### src/rtl/mem_arbiter.sv
// mem_arbiter: shares one sync-read memory between a pipeline port and a starvation-guarded GPIO readout stream
module mem_arbiter #(
  parameter int ADDR_W = 16,
  parameter int DATA_W = 128,
  parameter int STARVE_MAX = 4
) (
  input  logic              clk,
  input  logic              rst,
  input  logic              pipe_req,
  input  logic              pipe_we,
  input  logic [ADDR_W-1:0] pipe_addr,
  input  logic [DATA_W-1:0] pipe_wdata,
  output logic              pipe_gnt,
  output logic              pipe_stall,
  output logic              pipe_rvalid,
  output logic [DATA_W-1:0] pipe_rdata,
  input  logic              stream_start,
  input  logic [ADDR_W-1:0] stream_base,
  input  logic [ADDR_W-1:0] stream_len,
  output logic              stream_busy,
  output logic              stream_done,
  output logic [DATA_W-1:0] gpio_data,
  output logic              gpio_valid,
  input  logic              gpio_ready,
  output logic              mem_en,
  output logic              mem_we,
  output logic [ADDR_W-1:0] mem_addr,
  output logic [DATA_W-1:0] mem_wdata,
  input  logic [DATA_W-1:0] mem_rdata
);
  localparam int SW = $clog2(STARVE_MAX + 2);
  localparam logic [SW-1:0] SMAX = SW'(STARVE_MAX);
  typedef enum logic [2:0] {IDLE, ISSUE, WAIT, DRAIN, DONE} state_t;
  state_t state, state_n;
  logic [ADDR_W-1:0] addr_q, rem_q;
  logic [SW-1:0] starve;
  logic stream_gnt, rvalid_q, gvalid_q;
  logic [DATA_W-1:0] rdata_q, gdata_q;
  // Outputs are gated by rst so reset wins even before the clock edge lands
  always_comb begin
    stream_gnt = ~rst & (state == ISSUE) & (~pipe_req | (starve == SMAX));
    pipe_gnt = ~rst & pipe_req & ~stream_gnt;
    pipe_stall = pipe_req & ~pipe_gnt;
    mem_en = pipe_gnt | stream_gnt;
    mem_we = pipe_gnt & pipe_we;
    mem_addr = pipe_gnt ? pipe_addr : stream_gnt ? addr_q : '0;
    mem_wdata = pipe_gnt ? pipe_wdata : '0;
    pipe_rvalid = ~rst & rvalid_q;
    pipe_rdata = rst ? '0 : rvalid_q ? mem_rdata : rdata_q;
    gpio_valid = ~rst & gvalid_q;
    gpio_data = rst ? '0 : gdata_q;
    stream_busy = ~rst & (state inside {ISSUE, WAIT, DRAIN});
    stream_done = ~rst & (state == DONE);
    state_n = state;
    case (state)
      IDLE:    state_n = stream_start ? ((stream_len == '0) ? DONE : ISSUE) : IDLE;
      ISSUE:   state_n = stream_gnt ? WAIT : ISSUE;
      WAIT:    state_n = DRAIN;
      DRAIN:   state_n = (gvalid_q & gpio_ready) ? ((rem_q != '0) ? ISSUE : DONE) : DRAIN;
      default: state_n = IDLE;
    endcase
  end
  always_ff @(posedge clk) begin
    if (rst) begin
      state <= IDLE;
      addr_q <= '0;
      rem_q <= '0;
      starve <= '0;
      rvalid_q <= 1'b0;
      rdata_q <= '0;
      gdata_q <= '0;
      gvalid_q <= 1'b0;
    end else begin
      state <= state_n;
      rvalid_q <= pipe_gnt & ~pipe_we;
      if (rvalid_q) rdata_q <= mem_rdata;
      starve <= (state != ISSUE || stream_gnt) ? '0 : (pipe_gnt && starve != SMAX) ? starve + SW'(1) : starve;
      if (state == IDLE && stream_start) begin
        addr_q <= stream_base;
        rem_q <= stream_len;
      end
      if (stream_gnt) begin
        addr_q <= addr_q + ADDR_W'(1);
        rem_q <= rem_q - ADDR_W'(1);
      end
      if (state == WAIT) begin
        gdata_q <= mem_rdata;
        gvalid_q <= 1'b1;
      end
      if (state == DRAIN && gvalid_q && gpio_ready) gvalid_q <= 1'b0;
    end
  end
endmodule
### config.mk
export PLATFORM = asap7
export DESIGN_NAME = mem_arbiter
export DESIGN_NICKNAME = d
export VERILOG_FILES = /design/src/rtl/mem_arbiter.sv
export SDC_FILE = /design/constraint.sdc
export NUM_CORES = 1
export LEC_CHECK = 0
export BUFFER_PORTS_ARGS = -buffer_cell BUFx2_ASAP7_75t_R
export CAP_MARGIN = 20
export CORE_MARGIN = 1.2
export CORE_UTILIZATION = 30
export CORNER = BC
export CTS_CLUSTER_SIZE = 40
export DETAILED_ROUTE_END_ITERATION = 8
export GPL_TIMING_DRIVEN = 1
export PLACE_DENSITY = 0.67
export SLEW_MARGIN = 5
export SYNTH_ARGS = -nofsm -noshare
export SYNTH_HDL_FRONTEND = slang
export SYNTH_SLANG_ARGS = --single-unit
### constraint.sdc
# times in ps, capacitances in fF
create_clock -name clk -period 325 [get_ports clk]
set_clock_uncertainty 10 [all_clocks]
set_input_delay 16.25 -clock clk [delete_from_list [all_inputs] [get_ports clk]]
set_output_delay 16.25 -clock clk [all_outputs]
set_load 5 [all_outputs]
==> results of run 1 <==
==> metrics by stage <==
stage | instance area [µm²] | worst slack (ps) | power [mW] | cells
finish | 315 | -16.9 | 3.79 | 3115
global route | 315 | 2.95 | 3.88 | 3115
CTS | 291 | 0.190 | 3.69 | 2811
detailed placement | 250 | 60.9 | 2.54 | 2312
global placement | 250 | 67.9 | 2.53 | 2312
floorplan | 198 | 109 | 2.29 | 1465
==> Yosys cell counts, drive strengths merged <==
library cell,n
AND2,141
NOR2,148
BUF,137
AOI21,13
AO22,7
AO221,5
OA211,265
XNOR2,1
AOI211,5
OR2,3
OR5,3
NAND3,1
AND4,14
DFFHQN,296
AO32,30
AO21,18
AND3,16
OA21,24
OAI21,7
INV,35
AOI22,3
OR4,8
NAND2,262
XOR2,1
AND5,3
NOR3,1
OR3,18
==> sequential cells by signal, indices dropped and copies added (netlist names) <==
register / cells
addr_q: 16
gdata_q: 128
gvalid_q: 1
rdata_q: 128
rem_q: 16
rvalid_q: 1
starve: 3
state: 3
==> worst max-delay path, delay by kind of cell <==
family / cells / cell delay [ps]
buffers and inverters: 5 / 107
AOI/OAI and AO/OA: 1 / 87
==> worst max path at each step <==
stage	startpoint	to	slack, ps
2_1_floorplan	state[0]$_SDFF_PP0_	mem_wdata[118]	109
3_3_place_gp	state[0]$_SDFF_PP0_	mem_wdata[62]	68
3_5_place_dp	state[0]$_SDFF_PP0_	mem_wdata[37]	61
4_1_cts	state[0]$_SDFF_PP0_	mem_addr[3]	0.2
5_1_grt	state[0]$_SDFF_PP0_	mem_wdata[33]	3
6_report	rst	pipe_rdata[70]	-17
==> cells by family after synthesis <==
logic type / after synthesis / share of synthesized area (%)
DFF: 296 / 43.7
xor gates and xnor gates: 2 / 0.162
AOI/OAI and AO/OA: 377 / 22.2
buffers and inverters: 172 / 6.21
and+or+nand+nor: 618 / 27.8
==> power groups by stage <==
stage,combinational (mW),clock (mW),sequential (mW)
floorplan,0.636,0,1.65
global placement,0.870,0,1.66
detailed placement,0.875,0,1.66
CTS,1.02,1.05,1.62
global route,1.17,1.08,1.62
finish,1.14,1.04,1.62
==> what timing repair did <==
item | 4_1_cts | 5_1_grt
hold buffers | 469 | 301
hold endpoints to repair | 296 | 168
gates resized for setup | 5 | 25
setup buffers | 0 | 2
pin swaps | 0 | 2
gates cloned | 0 | 1
endpoints found under the setup margin | 142 | 141
==> routing by layer <==
metal / wire length (µm) / vias to the layer above
M7: 0 / -
M6: 0 / 0
M5: 658 / 0
M4: 1120 / 423
M3: 3810 / 1858
M2: 2300 / 10800
M1: - / 7863
==> final cells by class <==
| class | count | area share [%] |
|---|---|---|
| sequential | 296 | 27.5 |
| inverter | 35 | 0.510 |
| clock buffer | 25 | 1.94 |
| clock inverter | 5 | 0.148 |
| tap | 236 | 2.19 |
| multi-input combinational | 997 | 31.9 |
| timing repair buffer | 1521 | 35.9 |
==> run summary, run 1 <==
The clock-pin slew of the registers on the worst-case setup and hold paths is 14 ps. The sequential-to-total area share from yosys stat came out at 43.7%. In this run the number of H-tree levels came out at 1. The final reports fail on setup timing. The number of cells on the worst hold path came out at 6. The number of buffers created by CTS is 17. After filler insertion, the fill cell instance count of the layout stands at 2782. Global routing used 5.19% of the available M4 tracks. The capturing element type of the critical path is an output port. The root buffer cell chosen for the clock tree is BUFx8. The number of DRC violations after detailed-routing iteration 0 is 416. The latest clock arrival within the worst-skew pair came out at 70 ps. The tool flagged a number of max-cap violations equal to 0. The share of total power dissipated in sequential elements is 42.7%. The starting density of the core came out at 30.4%.

The library cell used most frequently in the layout, excluding fill and tap cells, is BUFx2. TritonCTS built the clock tree. The fraction of the core area covered by cells at the end of the flow came out at 48.4%. In this run, the clock network consumes 27.3% of the power. Walking the worst path, the cells encountered are BUFx2, BUFx4, INVx4, BUFx6f, OA211x2, BUFx2. After synthesis the cells add up to 198 µm². The fraction of power spent switching nets came out at 30.5%. The reg-to-reg critical path endpoint is gdata_q[75]$_SDFFE_PP0P_. The count of nets left with antenna violations once routing finished came out at 0. The total number of placement rows came out at 94.

The synthesized design spends more area on one cell type than any other, namely DFFHQNx1. The cell type with the highest occurrence count on the critical path is BUFx2. The final critical path time including I/O delays and setup is 342 ps. The worst hold margin is 1.26 ps. Setup repair after global routing left no endpoint under its margin. The post-synthesis average cell area came out at 0.135 µm². The critical path arrival is 316 ps. The cell count after synthesis came out at 1465. The ratio of cells with drive above 1 in the final layout came out at 69.6%.

Internal power comes to 2.64 mW. The critical path data required time is 299 ps. The via count of the first global-routing pass came out at 18.3k. The worst hold path belongs to the class primary input to flop.

The number of cells traversed by the worst register-to-register path came out at 6. The startpoint identified for the worst hold timing path is stream_len[6]. The critical path start-end classification is primary input to output port. The post-layout worst setup margin came out at -16.9 ps.

The horizontal extent of the die is 28.1 µm. The portion of total power attributed to combinational logic came out at 30.0%. The slowest stage of the critical path belongs to the cell OA211x2. The global routing M3 resource utilization came out at 21.9%.

The startpoint of the worst-slack reg-to-reg timing path is state[2]$_SDFF_PP0_. After detailed routing, the number of vias per cell comes to 6.73. The worst setup slack for register-to-register paths is 41 ps. The total of warnings raised by yosys is 1. The height of the chip is 28.1 µm. For this design, the sink count on the clock tree is 296. The area growth from synthesis to layout is 59.2%. The routability congestion estimate from global placement came out at 0.657.

Counting distinct cell types in the post-synthesis netlist gives 38. Summed over all nets, the switching power comes to 1.15 mW. The relative max-transition margin is 4.68%.

Power spread over the standard cell area amounts to 12000 nW/µm². The HPWL after detailed placement is 5.52 mm. The worst-case clock buffer depth is 3. The maximum cell stage delay along the critical path came out at 87 ps. The maximum net fanout on the critical path is 111. The M2 track utilization from global routing came out at 19.9%. The core footprint is 650 µm².

The synthesized design contains 296 register bits. The overall track demand over capacity in global routing is 10.7%. The number of pins exceeding their max-slew limit in the final report came out at 0. The detailed-route DRC error count came out at 0. The fraction of the cycle the final worst path needs is 105%. The top cell types in the final layout, fill and taps aside, are BUFx2, DFFHQNx1, OA211x2, NAND2x1, NOR2x1. During I/O placement, the number of pins put on the boundary was 718.

The count of inserted antenna diode cells came out at 0. The area of the die is 787 µm². Across the whole layout, storage elements account for 86.4 µm². The final net count is 3178. The total detailed-routing wirelength is 7.89 mm. The number of hold violations in the final report came out at 0. The hold path endpoint is rem_q[6]$_SDFFE_PP0P_.

By area the synthesized netlist is led by DFFHQNx1, OA211x2, NAND2x1. The post-route setup TNS is -319 ps. Setup violations remaining at the end of the flow were counted as 28.

Of the post-synthesis cell area, the dominant cell type holds 43.7%. M3 is the most crowded layer. The via count is 21.0k. The count of buffers added on input and output ports is 717. The area used by multi-input combinational logic came out at 100 µm².

The largest net degree at the start of global routing came out at 135. The actual transition at the worst max-transition pin came out at 305 ps. The flow ran to the end, but the final reports show violations. The first-pass GRT wire length came out at 10.7 mm.

In this run the static leakage power is 202 nW. The per-cell routed wire length came out at 2.53 µm. The worst setup path is launched from a primary input. The number of iterations in the first detailed-routing pass is 4. The total congestion overflow is 0.

Static timing analysis puts the maximum clock frequency at 2920 MHz. Synthesis produced a netlist with a net count of 1775. The maximum vdd ir drop came out at 5.61 mV.
No activity file was read; power rests on OpenSTA's default activity.
==> run 2, diff against run 1 <==
- CORE_MARGIN: 1.2 -> not set
==> run 2 against run 1 <==
The run now ends clean. Cell area about the same. Sequential cell count unchanged. Power grew 1.8%. Fmax up 9.7%. Core utilization hardly changed. Non-clock buffer count up 2. Via count decreased by 0.43%.
==> run summary, run 2 (synthesis gave the netlist of run 1 again) <==
At the pin with the least slew margin, the transition time is 290 ps. The routed design has 7.60 mm of wire. Summed over all nets, wire length on M4 after detailed routing comes to 1.00 mm. The final critical path time including I/O delays and setup came out at 312 ps.

The final layout contains 3181 nets. The largest registers in the layout are gdata_q: 128 flops, rdata_q: 128 flops. The number of maximum-capacitance constraint violations is 0. The count of port buffers added during placement came out at 717. The worst hold path startpoint is stream_base[0]. STA classifies the critical path startpoint as a flop. The placed instance area is 250 µm². Clock latency on the worst-skew pair, taken at its later pin, is 69 ps.

The die covers 765 µm². The total congestion overflow is 0. The HPWL after detailed placement is 5.29 mm.

The worst setup path is captured at an output port. The reg-to-reg critical path endpoint is gdata_q[94]$_SDFFE_PP0P_. The critical path start-end classification is flop to output port.

718 I/O pins were placed. VDD sags by at most 5.84 mV. Leaving out fill and tap cells, the most frequent cell in the layout is BUFx2. The number of cells on the worst hold path came out at 7. The horizontal extent of the die is 27.7 µm. Measured against its own limit, the worst slew margin works out to 9.30%.

The number of hold violations in the final report is 0. The library cells used most frequently in the layout, excluding fill and tap cells, are BUFx2, DFFHQNx1, OA211x2, NAND2x1, NOR2x1. The detailed-route DRC error count is 0.

The fraction of the cycle the final worst path needs is 95.9%. Counting along the longest clock path gives a buffer depth of 3. Tracing the worst setup path back leads to its startpoint at state[0]$_SDFF_PP0_. For flop-to-flop paths, the worst setup slack is 56 ps.

The largest net degree at the start of global routing came out at 73. The setup slack after placement is 57.0 ps. Once the floorplan was initialized, standard cells occupied 30.4% of the core. For hold timing, the worst endpoint is addr_q[0]$_SDFFE_PP0P_. The routed via count divided by cell count came out at 6.70. The floorplan step set the die height to 27.7 µm. The routed length on M2 is 2.30 mm. The count of inserted antenna diode cells came out at 0. The flow ran to the end, and the final reports show no timing, DRC or antenna violations. The routability congestion estimate from global placement is 0.763.

The total power of the final layout is 3.86 mW. The non-filler instance count after layout is 3119. The critical path arrival is 286 ps. The post-route netlist has 69.6% of its cells at a drive strength greater than 1. The post-detailed-route count of antenna-violating nets is 0. The per-cell routed wire length is 2.44 µm. The floorplan has 94 rows.

The count of final setup violators came out at 0. The H-tree depth is 1. The routed design uses 3.64 mm of M3 wire. The count of placed standard cells including taps is 2316. The worst register-to-register path begins at state[2]$_SDFF_PP0_. Across all layers, the routed design uses 20.9k vias. The maximum net fanout on the critical path is 45. The clock sink count is 296.

The reported leakage power came out at 201 nW. Across all setup checks in the final design, the least slack found is 13.2 ps. The first-pass GRT wire length is 10.5 mm. The number of DRC violations after detailed-routing iteration 0 is 445.

For the worst flop-to-flop path, the logic depth is 6. The number of buffers created by CTS is 18. TritonCTS built the clock tree. In this run the standard cell core region covers 650 µm². The first detailed-routing pass ran for 5 iterations. The number of pins exceeding their max-slew limit in the final report came to 0.

The clock-pin slew of the registers on the worst-case setup and hold paths is 16 ps. Compared with the post-synthesis result, the final layout area differs by 59.2%. The overall track demand over capacity in global routing is 10.7%.

The cell at the root of the clock tree is BUFx8. The count of fill cells added during filler insertion came out at 2885. The area of all placed cells without fillers came out at 314 µm². The critical path data required time is 299 ps. The via count of the first global-routing pass was 18.3k. Power spread over the standard cell area amounts to 12300 nW/µm². The class of the worst hold path is primary input to flop. The maximum clock frequency is 3210 MHz.
run 2: changes by cell type in the layout (fill, tap and decap cells not counted), sizes merged:
cell,delta
BUF,+6
INV,-2
run 2: critical path, stage by stage (launching register included):
cell      delay (ps)
DFFHQNx2          52
INVx3             13
AND3x4            25
NAND2x1           12
AND3x4            28
BUFx10            20
AND2x2            26
BUFx2             19
run 2: final cells by class:
class / count / area (µm²) / share of cell area [%]
multi-input cells: 997 / 99.7 / 31.7
clock inverters: 3 / 0.262 / 0.0835
well taps: 236 / 6.88 / 2.19
repair buffers: 1523 / 113 / 35.8
clock buffers: 29 / 7.09 / 2.25
inverters: 35 / 1.60 / 0.510
flip-flops and latches: 296 / 86.4 / 27.5
run 2: worst max path at each step:
stage / end
2_1_floorplan: mem_wdata[118]
3_3_place_gp: mem_wdata[28]
3_5_place_dp: mem_wdata[4]
4_1_cts: mem_wdata[4]
5_1_grt: mem_wdata[30]
6_report: mem_wdata[94]
run 2: power by group:
part	switching, mW	total (mW)	internal [mW]
clock	0.512	1.12	0.604
combinational	0.549	1.12	0.574
sequential	0.0860	1.62	1.54
run 2: timing repair:
| action | CTS | global route |
|---|---|---|
| setup buffers | 0 | 3 |
| hold buffers | 470 | 298 |
| gates resized for setup | 5 | 20 |
| endpoints found under the hold margin | 296 | 167 |
| endpoints found under the setup margin | 144 | 145 |
| pin swaps | 0 | 1 |
run 2: through the flow:
step | util, % | TNS (ps) | hold slack, ps
floorplan | - | 0 | 5.71
global placement | 38.5 | 0 | 22.7
detailed placement | 38.5 | 0 | 22.8
CTS | 44.9 | -45.0 | -41.1
global route | 48.4 | -2.88 | -0.187
finish | 48.4 | 0 | 1.90
run 2: metal layers:
metal	up-vias	track usage (%)	share of wire, %
M7	-	0	0.053
M6	2	0	0
M2	10900	20.2	30
M4	404	4.92	13
M3	1752	22.0	48
M1	7870	-	-
M5	4	5.47	8.6
==> run 3, diff against run 2 <==
--- a/config.mk
+++ b/config.mk
@@ -8,10 +8,11 @@
 export BUFFER_PORTS_ARGS = -buffer_cell BUFx2_ASAP7_75t_R
 export CAP_MARGIN = 20
-export CORE_UTILIZATION = 30
+export CORE_AREA = 1 1 23.5 23.7
 export CORNER = BC
 export CTS_CLUSTER_SIZE = 40
 export DETAILED_ROUTE_END_ITERATION = 8
+export DIE_AREA = 0 0 24.5 24.7
 export GPL_TIMING_DRIVEN = 1
-export PLACE_DENSITY = 0.67
+export PLACE_DENSITY = 0.8
 export SLEW_MARGIN = 5
 export SYNTH_ARGS = -nofsm -noshare
==> constraint.sdc (replaced) <==
# times in ps, capacitances in fF
create_clock -name clk -period 325 [get_ports clk]
set_clock_uncertainty 10 [all_clocks]
set_input_delay 0 -clock clk [delete_from_list [all_inputs] [get_ports clk]]
set_output_delay 0 -clock clk [all_outputs]
set_load 5 [all_outputs]
==> run 3 against run 2 <==
The run now ends with slew limit unresolved. Via count is 9.9% higher. First-iteration DRC count is 20% higher. Clock power is 9% lower. Fmax is 2.8% lower. Register-to-register slack worse by 17 ps. Clock-buffer cell count is 4 lower. Final cell count is 3.3% higher. Core utilization is 16 points higher. Sequential share of layout area is 0.86 points lower.
==> run summary, run 3 (synthesis gave the netlist of run 1 again) <==
The post-route setup TNS came out at 0 ps. The worst hold path was traced through 7 stages. The routability congestion estimate from global placement came out at 0.695. The checks that failed: slew limit.

The number of cells traversed by the worst register-to-register path came out at 6. The number of maximum-capacitance constraint violations is 0. The flow ran to the end, but the final reports show violations. The critical path start-end classification is flop to output port. The power density relative to cell area is 11900 nW/µm².

The number of buffers and inverters on the critical path is 3. The multi-input combinational cells in the finished layout cover a total of 99.2 µm². The largest net degree at the start of global routing is 147. The critical path arrival is 311 ps.

The routed length on M2 came out at 2.22 mm. The number of pins exceeding their max-slew limit in the final report was 21. The M4 wirelength from detailed routing is 1.23 mm. The count of port buffers added during placement is 717.

The count of placed standard cells including taps came out at 2238. Derived from the worst setup path, the maximum achievable clock frequency is 3120 MHz. Wires add up to 8.58 mm.

The M3 wire length came out at 4.21 mm. The H-tree depth is 1. TritonCTS built the clock tree. The starting density of the core came out at 39.2%. The latest clock arrival within the worst-skew pair is 67 ps. The reported leakage power is 208 nW. The detailed router placed 22.9k vias in this run. The worst-case clock buffer depth came out at 3. Leaving out fill and tap cells, the most frequent cell in the layout is BUFx2.

The via count of the first global-routing pass is 18.4k. The floorplan step set the die width to 24.5 µm. For the finished layout, the period the worst path requires is 321 ps. TritonCTS created 17 clock buffers. The maximum net fanout on the critical path came out at 43. The count of inserted antenna diode cells is 0. The first-pass GRT wire length is 10.2 mm. Measured against its own limit, the worst slew margin works out to -7.16%. The startpoint class of the critical path is a flop. The height of the chip came out at 24.7 µm.

The routed via count divided by cell count came out at 7.12. In this run, the number of DRC markers left after iteration 0 of detailed routing was 536. The ratio of cells with drive above 1 in the final layout came out at 71.3%. The setup slack after placement came out at 65.1 ps.

The worst setup path is captured at an output port. The class of the worst hold path is primary input to flop. The count of final setup violators came out at 0. The critical path runs through a total of 7 cells. The overall track demand over capacity in global routing came out at 13.2%. The HPWL after detailed placement is 4.98 mm. The first detailed-routing pass took 5 iterations. The number of hold violations in the final report is 0.

Counting every sink on the clock net gives 296. The largest registers in the layout are gdata_q: 128 flops, rdata_q: 128 flops. The area of the die is 605 µm². The total number of placement rows is 83. The detailed-route DRC error count is 0. The post-detailed-route count of antenna-violating nets came out at 0. The number of placed I/O pins came out at 718. VDD sags by at most 6.17 mV. The per-cell routed wire length is 2.66 µm. Registers take 86.4 µm². The fraction of the cycle the final worst path needs came out at 98.7%. The clock-pin slew of the registers on the worst-case setup and hold paths is 13 ps. Grouping stages by cell kind, the critical path spends the most delay in simple AND/OR/NAND/NOR gates. The largest single stage delay on the critical path is 48 ps.

The critical path goes through INVx2, AND3x2, NAND2x1, AND3x4, BUFx24, AND2x2, BUFx2. The area growth from synthesis to layout came out at 64.3%. The post-layout worst setup margin is 4.21 ps. The core footprint is 503 µm². In the layout the commonest cells are BUFx2, DFFHQNx1, OA211x2, NAND2x1, NOR2x1.

For the pin with the worst max-slew slack, the measured transition is 343 ps. The total congestion overflow is 0. The count of fill cells added during filler insertion came out at 1812. The tree is rooted in a BUFx8.

The count of cells in the finished layout, fillers not included, comes to 3223. The net count of the finished layout is 3356. The critical path data required time is 315 ps. The critical path's slowest cell is DFFHQNx2.
==> run 3: final timing paths <==
check                                            start  slack (ps)                  endpoint
worst max-delay path               state[0]$_SDFF_PP0_           4             mem_wdata[11]
worst min-delay path                    mem_rdata[107]         0.6      rdata_q[107]$_DFF_P_
worst max register to register     state[2]$_SDFF_PP0_          39  gdata_q[66]$_SDFFE_PP0P_
worst min register to register  starve[0]$_SDFFE_PP0P_          38    starve[0]$_SDFFE_PP0P_
==> run 3: what timing repair did <==
item | in CTS | in global routing
setup buffers | 0 | 1
hold endpoints to repair | 296 | 195
hold buffers | 456 | 496
gates resized for setup | 1 | 1
endpoints found under the setup margin | 54 | 86
cloned | 0 | 1
==> run 3: where the power goes <==
part / internal (mW) / switching, mW
Sequential: 1.53 / 0.0897
Clock: 0.512 / 0.512
Combinational: 0.615 / 0.587
==> run 3: through the flow <==
step	area (µm²)	hold slack, ps	utilization, %	power [mW]
after floorplan	198	-10.5	-	2.29
after global placement	248	6.30	49.2	2.52
after detailed placement	248	6.52	49.2	2.53
after CTS	288	-57.1	57.1	3.65
after global routing	325	0.249	64.5	3.92
final	325	0.571	64.5	3.85
==> run 3: worst reg2reg max path: cells and delay by family, from the launching register on <==
family / cells / stage delay, ps
compound gates: 1 / 22
buf+inv: 3 / 88
flops: 1 / 52
simple gates: 2 / 104
==> run 3: cell type report <==
| cell class | instances | share of cell area (%) |
|---|---|---|
| clock inverter | 5 | 0.238 |
| tap | 166 | 1.49 |
| multi-input combinational | 997 | 30.6 |
| sequential | 296 | 26.6 |
| clock buffer | 25 | 1.83 |
| timing repair buffer | 1699 | 38.8 |
| inverter | 35 | 0.490 |
==> run 3: metal layers <==
layer | vias up | track usage, % | share of wire [%]
M4 | 604 | 5.31 | 14
M1 | 8219 | - | -
M2 | 11700 | 24.4 | 26
M6 | 6 | 0 | 0.035
M5 | 8 | 8.13 | 11
M3 | 2452 | 27.0 | 49
M7 | - | 0 | 0.14
